### src/rtl/mem_port_arbiter_if.sv
// Bus bundle between the two requesters, the arbiter and the unified memory.
// The arbiter connects through the slave modport; the environment drives master.
interface mem_port_arbiter_if #(
  parameter int unsigned ADDR_W = 8,
  parameter int unsigned DATA_W = 32
);
  logic              cpu_req;
  logic              cpu_we;
  logic [ADDR_W-1:0] cpu_addr;
  logic [DATA_W-1:0] cpu_wdata;
  logic              cpu_gnt;
  logic              cpu_rvalid;
  logic [DATA_W-1:0] cpu_rdata;

  logic              ldr_req;
  logic              ldr_we;
  logic [ADDR_W-1:0] ldr_addr;
  logic [DATA_W-1:0] ldr_wdata;
  logic              ldr_gnt;
  logic              ldr_rvalid;
  logic [DATA_W-1:0] ldr_rdata;

  logic              mem_en;
  logic              mem_we;
  logic [ADDR_W-1:0] mem_addr;
  logic [DATA_W-1:0] mem_wdata;
  logic [DATA_W-1:0] mem_rdata;

  modport slave (
    input  cpu_req, cpu_we, cpu_addr, cpu_wdata,
    input  ldr_req, ldr_we, ldr_addr, ldr_wdata,
    input  mem_rdata,
    output cpu_gnt, cpu_rvalid, cpu_rdata,
    output ldr_gnt, ldr_rvalid, ldr_rdata,
    output mem_en, mem_we, mem_addr, mem_wdata
  );

  modport master (
    output cpu_req, cpu_we, cpu_addr, cpu_wdata,
    output ldr_req, ldr_we, ldr_addr, ldr_wdata,
    output mem_rdata,
    input  cpu_gnt, cpu_rvalid, cpu_rdata,
    input  ldr_gnt, ldr_rvalid, ldr_rdata,
    input  mem_en, mem_we, mem_addr, mem_wdata
  );
endinterface

### src/rtl/mem_port_arbiter.sv
// Shares one single-port memory between the CPU and the loader port: one
// latched access per grant, read data returned after the fixed memory latency.
module mem_port_arbiter #(
  parameter int unsigned ADDR_W  = 8,
  parameter int unsigned DATA_W  = 32,
  parameter int unsigned MEM_LAT = 1,
  parameter bit          RR      = 1'b1
) (
  input  logic               clk,
  input  logic               reset,
  mem_port_arbiter_if.slave  bus
);

  localparam int unsigned CNT_W = 3;

  typedef enum logic [1:0] {IDLE, ACCESS, WAIT} state_t;
  typedef enum logic {OWN_CPU, OWN_LDR} owner_t;

  state_t            state;
  owner_t            owner;
  owner_t            last;
  logic              lat_we;
  logic [CNT_W-1:0]  cnt;

  logic              pick_ldr_c;
  logic              sel_we_c;
  logic [ADDR_W-1:0] sel_addr_c;
  logic [DATA_W-1:0] sel_wdata_c;

  // Loader wins when alone, or on a tie under round-robin when the CPU went last.
  assign pick_ldr_c  = bus.ldr_req && (!bus.cpu_req || (RR && (last == OWN_CPU)));
  assign sel_we_c    = pick_ldr_c ? bus.ldr_we    : bus.cpu_we;
  assign sel_addr_c  = pick_ldr_c ? bus.ldr_addr  : bus.cpu_addr;
  assign sel_wdata_c = pick_ldr_c ? bus.ldr_wdata : bus.cpu_wdata;

  always_ff @(posedge clk or negedge reset) begin
    if (!reset) begin
      state          <= IDLE;
      owner          <= OWN_CPU;
      last           <= OWN_LDR;
      lat_we         <= 1'b0;
      cnt            <= '0;
      bus.cpu_gnt    <= 1'b0;
      bus.ldr_gnt    <= 1'b0;
      bus.cpu_rvalid <= 1'b0;
      bus.ldr_rvalid <= 1'b0;
      bus.cpu_rdata  <= '0;
      bus.ldr_rdata  <= '0;
      bus.mem_en     <= 1'b0;
      bus.mem_we     <= 1'b0;
      bus.mem_addr   <= '0;
      bus.mem_wdata  <= '0;
    end else begin
      // Strobes are single-cycle pulses; only the state that owns them re-asserts.
      bus.cpu_gnt    <= 1'b0;
      bus.ldr_gnt    <= 1'b0;
      bus.cpu_rvalid <= 1'b0;
      bus.ldr_rvalid <= 1'b0;
      bus.mem_en     <= 1'b0;
      bus.mem_we     <= 1'b0;

      case (state)
        IDLE: begin
          if (bus.cpu_req || bus.ldr_req) begin
            owner         <= pick_ldr_c ? OWN_LDR : OWN_CPU;
            last          <= pick_ldr_c ? OWN_LDR : OWN_CPU;
            lat_we        <= sel_we_c;
            bus.mem_addr  <= sel_addr_c;
            bus.mem_wdata <= sel_wdata_c;
            bus.mem_en    <= 1'b1;
            bus.mem_we    <= sel_we_c;
            bus.cpu_gnt   <= !pick_ldr_c;
            bus.ldr_gnt   <= pick_ldr_c;
            state         <= ACCESS;
          end
        end

        ACCESS: begin
          if (lat_we) begin
            state <= IDLE;
          end else begin
            cnt   <= CNT_W'(MEM_LAT);
            state <= WAIT;
          end
        end

        WAIT: begin
          // Count of 1 marks the cycle in which mem_rdata is valid.
          if (cnt == CNT_W'(1)) begin
            if (owner == OWN_LDR) begin
              bus.ldr_rdata  <= bus.mem_rdata;
              bus.ldr_rvalid <= 1'b1;
            end else begin
              bus.cpu_rdata  <= bus.mem_rdata;
              bus.cpu_rvalid <= 1'b1;
            end
            state <= IDLE;
          end else begin
            cnt <= cnt - CNT_W'(1);
          end
        end

        default: state <= IDLE;
      endcase
    end
  end

endmodule

### src/flat_wrapper.sv
// flat-port wrapper written by rule: the top's interface ports become plain ports
module mem_port_arbiter_flat 
#(
  parameter int unsigned ADDR_W  = 8,
  parameter int unsigned DATA_W  = 32,
  parameter int unsigned MEM_LAT = 1,
  parameter bit          RR      = 1'b1
)
  (clk, reset, bus_cpu_req, bus_cpu_we, bus_cpu_addr, bus_cpu_wdata, bus_ldr_req, bus_ldr_we, bus_ldr_addr, bus_ldr_wdata, bus_mem_rdata, bus_cpu_gnt, bus_cpu_rvalid, bus_cpu_rdata, bus_ldr_gnt, bus_ldr_rvalid, bus_ldr_rdata, bus_mem_en, bus_mem_we, bus_mem_addr, bus_mem_wdata);
  mem_port_arbiter_if #(.ADDR_W(ADDR_W), .DATA_W(DATA_W)) bus_i ();
  input  logic clk;
  input  logic reset;
  input wire logic [$bits(bus_i.cpu_req)-1:0] bus_cpu_req;
  input wire logic [$bits(bus_i.cpu_we)-1:0] bus_cpu_we;
  input wire logic [$bits(bus_i.cpu_addr)-1:0] bus_cpu_addr;
  input wire logic [$bits(bus_i.cpu_wdata)-1:0] bus_cpu_wdata;
  input wire logic [$bits(bus_i.ldr_req)-1:0] bus_ldr_req;
  input wire logic [$bits(bus_i.ldr_we)-1:0] bus_ldr_we;
  input wire logic [$bits(bus_i.ldr_addr)-1:0] bus_ldr_addr;
  input wire logic [$bits(bus_i.ldr_wdata)-1:0] bus_ldr_wdata;
  input wire logic [$bits(bus_i.mem_rdata)-1:0] bus_mem_rdata;
  output wire logic [$bits(bus_i.cpu_gnt)-1:0] bus_cpu_gnt;
  output wire logic [$bits(bus_i.cpu_rvalid)-1:0] bus_cpu_rvalid;
  output wire logic [$bits(bus_i.cpu_rdata)-1:0] bus_cpu_rdata;
  output wire logic [$bits(bus_i.ldr_gnt)-1:0] bus_ldr_gnt;
  output wire logic [$bits(bus_i.ldr_rvalid)-1:0] bus_ldr_rvalid;
  output wire logic [$bits(bus_i.ldr_rdata)-1:0] bus_ldr_rdata;
  output wire logic [$bits(bus_i.mem_en)-1:0] bus_mem_en;
  output wire logic [$bits(bus_i.mem_we)-1:0] bus_mem_we;
  output wire logic [$bits(bus_i.mem_addr)-1:0] bus_mem_addr;
  output wire logic [$bits(bus_i.mem_wdata)-1:0] bus_mem_wdata;
  assign bus_i.cpu_req = bus_cpu_req;
  assign bus_i.cpu_we = bus_cpu_we;
  assign bus_i.cpu_addr = bus_cpu_addr;
  assign bus_i.cpu_wdata = bus_cpu_wdata;
  assign bus_i.ldr_req = bus_ldr_req;
  assign bus_i.ldr_we = bus_ldr_we;
  assign bus_i.ldr_addr = bus_ldr_addr;
  assign bus_i.ldr_wdata = bus_ldr_wdata;
  assign bus_i.mem_rdata = bus_mem_rdata;
  assign bus_cpu_gnt = bus_i.cpu_gnt;
  assign bus_cpu_rvalid = bus_i.cpu_rvalid;
  assign bus_cpu_rdata = bus_i.cpu_rdata;
  assign bus_ldr_gnt = bus_i.ldr_gnt;
  assign bus_ldr_rvalid = bus_i.ldr_rvalid;
  assign bus_ldr_rdata = bus_i.ldr_rdata;
  assign bus_mem_en = bus_i.mem_en;
  assign bus_mem_we = bus_i.mem_we;
  assign bus_mem_addr = bus_i.mem_addr;
  assign bus_mem_wdata = bus_i.mem_wdata;
  mem_port_arbiter #(.ADDR_W(ADDR_W), .DATA_W(DATA_W), .MEM_LAT(MEM_LAT), .RR(RR)) u_core (.clk(clk), .reset(reset), .bus(bus_i));
endmodule
### config.mk
export PLATFORM = asap7
export DESIGN_NAME = mem_port_arbiter_flat
export DESIGN_NICKNAME = d
export VERILOG_FILES = /design/src/rtl/mem_port_arbiter_if.sv /design/src/rtl/mem_port_arbiter.sv /design/src/flat_wrapper.sv
export SDC_FILE = /design/constraint.sdc
export NUM_CORES = 1
export LEC_CHECK = 0
export BUFFER_PORTS_ARGS = -buffer_cell BUFx4_ASAP7_75t_R
export CORE_ASPECT_RATIO = 0.7
export CORE_MARGIN = 1
export CORE_UTILIZATION = 44
export CORNER = TC
export CTS_CLUSTER_SIZE = 40
export DETAILED_ROUTE_END_ITERATION = 8
export GPL_TIMING_DRIVEN = 0
export PLACE_DENSITY = 0.7
export RECOVER_POWER = 100
export SLEW_MARGIN = 20
export SYNTH_ARGS = -nofsm -noshare
export SYNTH_HDL_FRONTEND = slang
export SYNTH_SLANG_ARGS = --single-unit
### constraint.sdc
# times in ps, capacitances in fF
create_clock -name clk -period 500 [get_ports clk]
set_input_delay 75 -clock clk [delete_from_list [all_inputs] [get_ports clk]]
set_output_delay 75 -clock clk [all_outputs]
set_load 3 [all_outputs]
==> impl_metrics.ini, run 1 <==
[clock_network]
post-cts-setup-buffers = 0
post_cts_resized = 0
ctsHoldBuffers = 0
clock-root-buffer = BUFx4_ASAP7_75t_R
cts_htree_levels = 4
cts_sink_cnt = 118
numCtsBuffers = 17
clkTransAtPathRegs_ps = 13
tritoncts = done
clk_latency_ps = 82
cts-root-to-sink-buffers = 2

[timing]
report.final.setup_viol = 0
finalCritPeriodShare_pct = 58.24
final.setup.worst_slack_ps = 208.8
rsz_0062_raised_after_global_routing = false
final.setup.tns_ps = 0
slew_viol_final = 0
worst-slew-pin-transition_ps = 233.8
timing.max_slew.rel_slack_pct = 26.94
clock_skew_ps = 4.742
hold_violations = 0
max_clock_freq_mhz = 3434
timing.final.crit_period_ps = 291.2

[placement]
portBuffers = 227
place.detailed.hpwl_um = 1624
detailedPlace.worstSlack_ps = 238.0
weighted_congestion_at_the_end_of_routability_driven_global_placement = 0.5859

[cells_and_area]
area.growth.synth_to_final_pct = 45.89
finalCoreUtilization_pct = 66.04
most-common-layout-cells = BUFx4_ASAP7_75t_R (227), INVx1_ASAP7_75t_R (125), DFFASRHQNx1_ASAP7_75t_R (118), TIEHIx1_ASAP7_75t_R (118), AO21x1_ASAP7_75t_R (67)
nFillCells = 890
antenna_cells = 0
final_layout_size_suffix_gt1_share_pct = 41.44
layout.cells.most_common = BUFx4_ASAP7_75t_R
layout.nets = 970

[global_routing]
grt.overflow.total = 0
overall_global_routing_resource_usage_pct = 10.81
grt_first_pass_wirelength_um = 3180
busiest_layer = M2
m2_usage_pct = 24.35
grt_pass1_vias = 6266
grt.m4_usage_pct = 6.047
pin_count_of_the_biggest_net_entering_global_routing = 51
global_route.usage.m3_pct = 19.28

[route]
drt_drc_violations_left = 0
drt_iter0_markers = 181
detailedRoute.firstPassIterationCount = 4
drt-total-wl_um = 2068
wl_per_cell_um = 2.191
vias_per_cell = 6.951
vias = 6562
drtAntennaViolNets = 0

[power]
peakVddDrop_mv = 6.314
p_leak_uw = 0.08301
power_per_cell_area_nw_per_um2 = 14450

[worst_setup_path]
cp_max_fo = 10
worst_r2r_path_depth = 5
worstSetupPathType = reg2reg
path_cells = AND2x4 -> OA211x2 -> BUFx2 -> BUFx2 -> AO222x2
timing.critical_path.required_ps = 573
critical-path-max-stage-delay_ps = 86
critical-path-slowest-cell = DFFASRHQNx1_ASAP7_75t_R
path_buf_inv = 2
cp-end-kind = flip-flop
setup.reg_to_reg.worst_slack_ps = 209
cpMostUsedCell = BUFx2_ASAP7_75t_R
crit_arrival_ps = 365
worst_setup_path_start_kind = flip-flop
cp_top_family = flip-flops
regToRegStartpoint = u_core.state[1]
r2r-end = u_core.bus.mem_addr[7]

[floorplanning]
die_area_um2 = 233.0
core_region_area_um2 = 170.3
chipHeight_um = 13.07
placementRows = 40
initial_core_util_pct = 45.27
ios = 228
die_x_um = 17.82

[run]
drv.max_cap_violation_count = 0

[hold_path]
holdCritPathClass = in2reg
hp-start = bus_ldr_we
whs_endpoint = u_core.bus.mem_we
min_delay_path_depth = 2

[synthesis]
synth.avg_cell_area_um2 = 0.1586
ys.warnings.count = 1
cell_count_after_synthesis = 486
sequential_cell_area_fraction_in_the_yosys_report_pct = 58.03
postSynthRegisterBits = 118
synth.distinct_cells = 24
synthesis.area_um2 = 77.08

[outcome]
status = finished clean
[worst max-delay path by stage]
stage	endpoint	slack (ps)	cells after the start	start
after floorplan	u_core.bus.mem_addr[2]	259	5	u_core.state[1]
after global placement	u_core.bus.ldr_rdata[9]	243	5	u_core.state[1]
after detailed placement	u_core.cnt[0]	238	5	u_core.state[1]
after CTS	bus_ldr_rdata[19]	233	2	u_core.bus.ldr_rdata[19]
after global routing	u_core.bus.mem_addr[7]	200	5	u_core.state[1]
final	u_core.bus.mem_addr[7]	209	5	u_core.state[1]
[stage by stage]
step	hold slack, ps	instances	total power, uW	instance area [um^2]
after CTS	1.280	943	1645	113.7
after global placement	58.58	910	1326	107.7
final	21.38	944	1625	112.5
after floorplan	48.33	603	1028	82.20
after global routing	17.22	944	1680	112.5
after detailed placement	59.68	912	1336	108.6
[final cells by class]
type / instances / area (um^2) / share of cell area [%]
well taps: 80 / 2.333 / 2.074
clock inverters: 5 / 0.4228 / 0.3760
repair buffers: 230 / 23.36 / 20.77
clock buffers: 26 / 4.724 / 4.201
multi-input cells: 197 / 22.72 / 20.20
inverters: 125 / 5.468 / 4.862
plain buffers: 45 / 3.543 / 3.151
flip-flops and latches: 118 / 44.73 / 39.78
tie cells: 118 / 5.161 / 4.590
[sequential cells by signal (all words and copies together), names as in the netlist]
register               count
u_core.bus.mem_addr        8
u_core.bus.cpu_rdata      32
u_core.bus.mem_we          1
u_core.state               2
u_core.owner               1
u_core.bus.mem_wdata      32
u_core.bus.ldr_rvalid      1
u_core.bus.mem_en          1
u_core.bus.ldr_rdata      32
u_core.bus.cpu_gnt         1
u_core.bus.cpu_rvalid      1
u_core.last                1
u_core.lat_we              1
u_core.bus.ldr_gnt         1
u_core.cnt                 3
[cell usage after synthesis (all sizes together)]
cell / instances / share of area, %
NAND2: 2 / 0.23
AOI21: 2 / 0.30
AO222: 41 / 9.3
BUF: 45 / 5.4
OR3: 1 / 0.11
OR5: 2 / 0.30
TIEHI: 1 / 0.057
AO21: 67 / 7.6
OAI21: 2 / 0.30
AND5: 32 / 4.8
OA211: 5 / 0.76
AND3: 1 / 0.11
AO22: 1 / 0.17
AND2: 3 / 0.42
OR4: 2 / 0.26
NOR2: 1 / 0.11
OA21: 3 / 0.40
INV: 125 / 7.1
DFFASRHQN: 118 / 58
AND4: 32 / 4.2
[kinds of logic after synthesis]
group	share of synthesized area, %
buffers and inverters	12.45
flip-flops	58.03
AND/OR/NAND/NOR	10.63
AO/OA/AOI/OAI	18.84
other	0.05674
[metal layers]
layer | up-vias | wire, um
M6 | 0 | 0
M1 | 2333 | -
M5 | 0 | 131
M7 | - | 0
M3 | 591 | 903
M4 | 176 | 309
M2 | 3462 | 724
[power breakdown]
part / internal (uW) / leakage (uW) / switching, uW
Sequential: 445 / 0.0197 / 39.1
Clock: 194 / 0.00736 / 113
Combinational: 403 / 0.0559 / 431
(Power assumes the default switching activity.)
==> run 2: changes to the inputs <==
--- a/config.mk
+++ b/config.mk
@@ -13,7 +13,7 @@
 export CTS_CLUSTER_SIZE = 40
 export DETAILED_ROUTE_END_ITERATION = 8
 export GPL_TIMING_DRIVEN = 0
-export PLACE_DENSITY = 0.7
+export PLACE_DENSITY = 0.73
 export RECOVER_POWER = 100
 export SLEW_MARGIN = 20
 export SYNTH_ARGS = -nofsm -noshare
==> constraint.sdc (replaced) <==
# times in ps, capacitances in fF
create_clock -name clk -period 260 [get_ports clk]
set_input_delay 39 -clock clk [delete_from_list [all_inputs] [get_ports clk]]
set_output_delay 39 -clock clk [all_outputs]
set_load 3 [all_outputs]
==> impl_metrics.ini, run 2 (synthesis gave the netlist of run 1 again) <==
[clock_network]
numCtsBuffers = 17
clkTransAtPathRegs_ps = 14
cts_sink_cnt = 118
clock-root-buffer = BUFx4_ASAP7_75t_R
tritoncts = done
clk_latency_ps = 82
cts-root-to-sink-buffers = 2
cts_htree_levels = 4

[cells_and_area]
area.growth.synth_to_final_pct = 58.26
layout.cells.most_common = BUFx4_ASAP7_75t_R
nFillCells = 841
largestRegisters = u_core.bus.cpu_rdata x32, u_core.bus.ldr_rdata x32, u_core.bus.mem_wdata x32
layout.nets = 1096
most-common-layout-cells = BUFx4_ASAP7_75t_R (229), BUFx2_ASAP7_75t_R (152), INVx1_ASAP7_75t_R (125)
final_layout_size_suffix_gt1_share_pct = 48.79
antenna_cells = 0

[hold_path]
holdCritPathClass = in2reg

[route]
m4_wirelength_um = 327
m3RoutedLength_um = 1034
drtAntennaViolNets = 0
detailedRoute.firstPassIterationCount = 4
wl_per_cell_um = 2.095
drt-total-wl_um = 2237
vias_per_cell = 6.689
drt_drc_violations_left = 0
wirelength_m2_um = 758
vias = 7144
drt_iter0_markers = 172

[timing]
fin_worst_hold_slack_ps = 7.591
slew_viol_final = 0
timing.max_slew.rel_slack_pct = 33.74
hold_violations = 0
timing.final.crit_period_ps = 254.3
rsz_0062_raised_after_global_routing = false
max_clock_freq_mhz = 3932
clock_skew_ps = 4.082
report.final.setup_viol = 0
worst-slew-pin-transition_ps = 212.0
final.setup.tns_ps = 0
finalCritPeriodShare_pct = 97.82

[global_routing]
grt_first_pass_wirelength_um = 3426
pin_count_of_the_biggest_net_entering_global_routing = 46
overall_global_routing_resource_usage_pct = 11.64
grt.overflow.total = 0
grt_pass1_vias = 6799

[worst_setup_path]
critical-path-max-stage-delay_ps = 74
crit_arrival_ps = 328
timing.critical_path.required_ps = 333
cpMostUsedCell = BUFx2_ASAP7_75t_R
critical-path-slowest-cell = DFFASRHQNx1_ASAP7_75t_R
cp-end-kind = flip-flop
worst_setup_path_start_kind = flip-flop
cp_max_fo = 10
worstSetupPathType = reg2reg
path_cells = BUFx2 -> OR5x1 -> BUFx2 -> AO21x1

[floorplanning]
die_area_um2 = 233.0
core_region_area_um2 = 170.3
chipHeight_um = 13.07
placementRows = 40
ios = 228
initial_core_util_pct = 45.27
die_x_um = 17.82

[power]
p_leak_uw = 0.09288
peakVddDrop_mv = 10.93
power_per_cell_area_nw_per_um2 = 26310

[placement]
place.detailed.hpwl_um = 1640
portBuffers = 227
weighted_congestion_at_the_end_of_routability_driven_global_placement = 0.6004

[run]
drv.max_cap_violation_count = 0

[outcome]
status = finished clean
run 2: cell types whose count changed in the layout (fill, tap and decap cells not counted), moves of 2 or more:
cell / before / now
BUFx4_ASAP7_75t_R: 227 / 229
INVx4_ASAP7_75t_R: 4 / 1
BUFx3_ASAP7_75t_R: 3 / 16
INVx3_ASAP7_75t_R: 1 / 4
BUFx2_ASAP7_75t_R: 46 / 152
run 2: path summary, 6_finish.rpt:
kind / start / end / slack [ps] / cells after the start
worst max register to register: u_core.state[1] / u_core.bus.ldr_rdata[23] / 6 / 4
min in group asynchronous: reset / u_core.last / 17 / 5
worst min-delay path: bus_ldr_wdata[21] / u_core.bus.mem_wdata[21] / 8 / 3
max in group asynchronous: reset / u_core.bus.ldr_rdata[25] / 35 / 6
worst min register to register: u_core.bus.ldr_rdata[19] / u_core.bus.ldr_rdata[19] / 60 / 1
worst max-delay path: u_core.state[1] / u_core.bus.ldr_rdata[23] / 6 / 4
run 2: area by class of cell:
type | instances | area (um^2) | area share, %
timing repair buffer | 357 | 32.75 | 26.84
clock inverter | 6 | 0.4811 | 0.3944
tap | 80 | 2.333 | 1.912
tie | 118 | 5.161 | 4.231
inverter | 125 | 5.468 | 4.482
buffer | 44 | 3.849 | 3.155
multi-input combinational | 197 | 22.72 | 18.62
clock buffer | 23 | 4.505 | 3.693
sequential | 118 | 44.73 | 36.67
run 2: what timing repair did:
action	CTS	global route
pin swaps	0	1
setup buffers	1	6
resized for setup	0	3
hold buffers	120	0
hold endpoints to repair	112	0
cloned	0	1
endpoints found under the setup margin	10	20
run 2: critical path: cells and delay by family (launching register included):
kind                   cells  cell delay [ps]
and+or+nand+nor            1               66
buffers and inverters      2               78
AOI/OAI and AO/OA          1               27
DFF                        1               74
run 2: power breakdown:
group / leakage (uW) / internal (uW) / switching, uW
Combinational: 0.0660 / 841 / 857
Clock: 0.00720 / 364 / 218
Sequential: 0.0197 / 855 / 73.9
run 2: per-layer routing:
| layer | global-route usage (%) | share of wire [%] | vias up |
|---|---|---|---|
| M4 | 5.214 | 15 | 173 |
| M3 | 22.09 | 46 | 673 |
| M2 | 26.27 | 34 | 3715 |
| M5 | 4.023 | 5.2 | 0 |
| M6 | 0 | 0 | 0 |
| M7 | 0 | 0 | - |
| M1 | - | - | 2583 |
run 2: metrics by stage:
stage / instance area, um^2 / setup WS [ps] / cells / utilization (%) / power, uW
6_report: 122.0 / 5.668 / 1068 / 71.64 / 3210
5_1_grt: 122.0 / 1.268 / 1068 / 71.64 / 3309
4_1_cts: 122.3 / 3.017 / 1062 / 71.81 / 3200
3_5_place_dp: 108.5 / 0.2908 / 912 / 63.69 / 2568
3_3_place_gp: 107.7 / 3.946 / 910 / 63.24 / 2547
2_1_floorplan: 82.20 / 18.85 / 603 / - / 1977
==> run 3: changes to the inputs <==
--- a/config.mk
+++ b/config.mk
@@ -5,7 +5,7 @@
 export SDC_FILE = /design/constraint.sdc
 export NUM_CORES = 1
 export LEC_CHECK = 0
-export BUFFER_PORTS_ARGS = -buffer_cell BUFx4_ASAP7_75t_R
+export BUFFER_PORTS_ARGS = -buffer_cell BUFx2_ASAP7_75t_R
 export CORE_ASPECT_RATIO = 0.7
 export CORE_MARGIN = 1
 export CORE_UTILIZATION = 44
==> impl_metrics.ini, run 3 (synthesis gave the netlist of run 1 again) <==
[floorplanning]
core_region_area_um2 = 170.3
placementRows = 40
die_x_um = 17.82
initial_core_util_pct = 45.27
die_area_um2 = 233.0
ios = 228
chipHeight_um = 13.07

[placement]
place.detailed.instances = 913
placed_cell_area_um2 = 102.1
weighted_congestion_at_the_end_of_routability_driven_global_placement = 0.6079
place.detailed.hpwl_um = 1611
detailedPlace.worstSlack_ps = 0.9348
portBuffers = 227

[cells_and_area]
final_std_cells_w_o_fill = 1139
most-common-layout-cells = BUFx2_ASAP7_75t_R (449), INVx1_ASAP7_75t_R (125), DFFASRHQNx1_ASAP7_75t_R (118), TIEHIx1_ASAP7_75t_R (118), AO21x1_ASAP7_75t_R (67)
layout.cells.most_common = BUFx2_ASAP7_75t_R
final_layout_size_suffix_gt1_share_pct = 52.22
layout.nets = 1164
antenna_cells = 0
final_cell_area_um2 = 120.6
area.growth.synth_to_final_pct = 56.50
largestRegisters = u_core.bus.cpu_rdata x32, u_core.bus.ldr_rdata x32, u_core.bus.mem_wdata x32

[worst_setup_path]
worst_setup_path_start_kind = flip-flop
cp_max_fo = 10
regToRegStartpoint = u_core.state[1]
cpMostUsedCell = BUFx6f_ASAP7_75t_R
worstSetupPathType = reg2reg
path_buf_inv = 3
worst_r2r_path_depth = 6
path_cells = AND2x4 -> OA211x2 -> BUFx6f -> BUFx6f -> AO222x2 -> BUFx2
cp-end-kind = flip-flop
setup.reg_to_reg.worst_slack_ps = 4
r2r-end = u_core.bus.mem_wdata[25]
crit_arrival_ps = 334
timing.critical_path.required_ps = 339
critical-path-slowest-cell = DFFASRHQNx1_ASAP7_75t_R
cp_top_family = compound AO/OA/AOI/OAI gates
critical-path-max-stage-delay_ps = 75

[timing]
worst-slew-pin-transition_ps = 206.6
timing.max_slew.rel_slack_pct = 35.44
timing.final.crit_period_ps = 255.8
clock_skew_ps = 4.526
fin_worst_hold_slack_ps = 3.965
slew_viol_final = 0
max_clock_freq_mhz = 3910
final.setup.worst_slack_ps = 4.247
finalCritPeriodShare_pct = 98.37
rsz_0062_raised_after_global_routing = false
hold_violations = 0
report.final.setup_viol = 0

[clock_network]
cts_sink_cnt = 118
clock-root-buffer = BUFx4_ASAP7_75t_R
clkTransAtPathRegs_ps = 15
tritoncts = done
cts-root-to-sink-buffers = 2
cts_htree_levels = 4
clk_latency_ps = 82
numCtsBuffers = 17
post_cts_resized = 0

[global_routing]
global_route.usage.m3_pct = 24.43
grt_first_pass_wirelength_um = 3601
m2_usage_pct = 25.82
grt_pass1_vias = 7331
overall_global_routing_resource_usage_pct = 12.23
pin_count_of_the_biggest_net_entering_global_routing = 40
busiest_layer = M2
grt.m4_usage_pct = 5.147
grt.overflow.total = 0

[hold_path]
holdCritPathClass = in2reg
hp-start = bus_cpu_wdata[15]
min_delay_path_depth = 3
whs_endpoint = u_core.bus.mem_wdata[15]

[run]
drv.max_cap_violation_count = 0

[route]
vias = 7686
vias_per_cell = 6.748
detailedRoute.firstPassIterationCount = 6
drtAntennaViolNets = 0
wl_per_cell_um = 2.143
drt_iter0_markers = 151
drt-total-wl_um = 2441
drt_drc_violations_left = 0

[power]
p_leak_uw = 0.08579
peakVddDrop_mv = 9.636
finalPower_uw = 3096
power_per_cell_area_nw_per_um2 = 25660

[outcome]
status = finished clean
## run 3: cell count changes in the layout (fill, tap and decap cells not counted), sizes merged
cell,change
BUF,+68
INV,+3
## run 3: how the worst max path moves through the flow
stage                    start                  endpoint  cells past startpoint
3_3_place_gp             reset               u_core.last                      1
2_1_floorplan  u_core.state[1]    u_core.bus.mem_addr[2]                      5
5_1_grt        u_core.state[0]  u_core.bus.mem_wdata[25]                      7
4_1_cts          u_core.cnt[0]   u_core.bus.ldr_rdata[9]                      5
6_report       u_core.state[1]  u_core.bus.mem_wdata[25]                      6
3_5_place_dp   u_core.state[1]   u_core.bus.ldr_rdata[9]                      5
## run 3: timing repair
action / in CTS / in global routing
setup buffers: 1 / 5
endpoints found under the hold margin: 125 / 19
hold buffers: 169 / 19
setup endpoints to repair: 19 / 20
## run 3: per-layer routing
layer	wire, um	part of all wire [%]
M2	771	32
M3	1164	48
M4	344	14
M5	161	6.6
M6	0	0
M7	0	0
## run 3: worst register-to-register path, stage delays in order, from the launching register on
cell and delay, ps:
DFFASRHQNx1_ASAP7_75t_R 75, AND2x4_ASAP7_75t_R 33, OA211x2_ASAP7_75t_R 37, BUFx6f_ASAP7_75t_R 22, BUFx6f_ASAP7_75t_R 22, AO222x2_ASAP7_75t_R 43, BUFx2_ASAP7_75t_R 19
## run 3: power by group
| part | total [uW] | internal, uW | switching, uW |
|---|---|---|---|
| registers | 932 | 855 | 76.9 |
| logic | 1560 | 691 | 872 |
| clock network | 601 | 364 | 237 |
| total | 3100 | 1910 | 1190 |
## run 3: per-stage QoR
step                      TNS [ps]  utilization [%]
after floorplan                  0                -
after global placement      -71.46            59.36
after detailed placement         0            59.94
after CTS                        0            70.27
after global routing             0            70.84
final                            0            70.84
## run 3: cell type report
cell class                      count  area [um^2]
Clock buffer                       23        4.432
Tap cell                           80        2.333
Inverter                          125        5.468
Tie cell                          118        5.161
Timing Repair Buffer              424        31.01
Multi-Input combinational cell    197        22.72
Clock inverter                      9       0.7582
Buffer                             45        4.024
Fill cell                         803        49.66
Sequential cell                   118        44.73
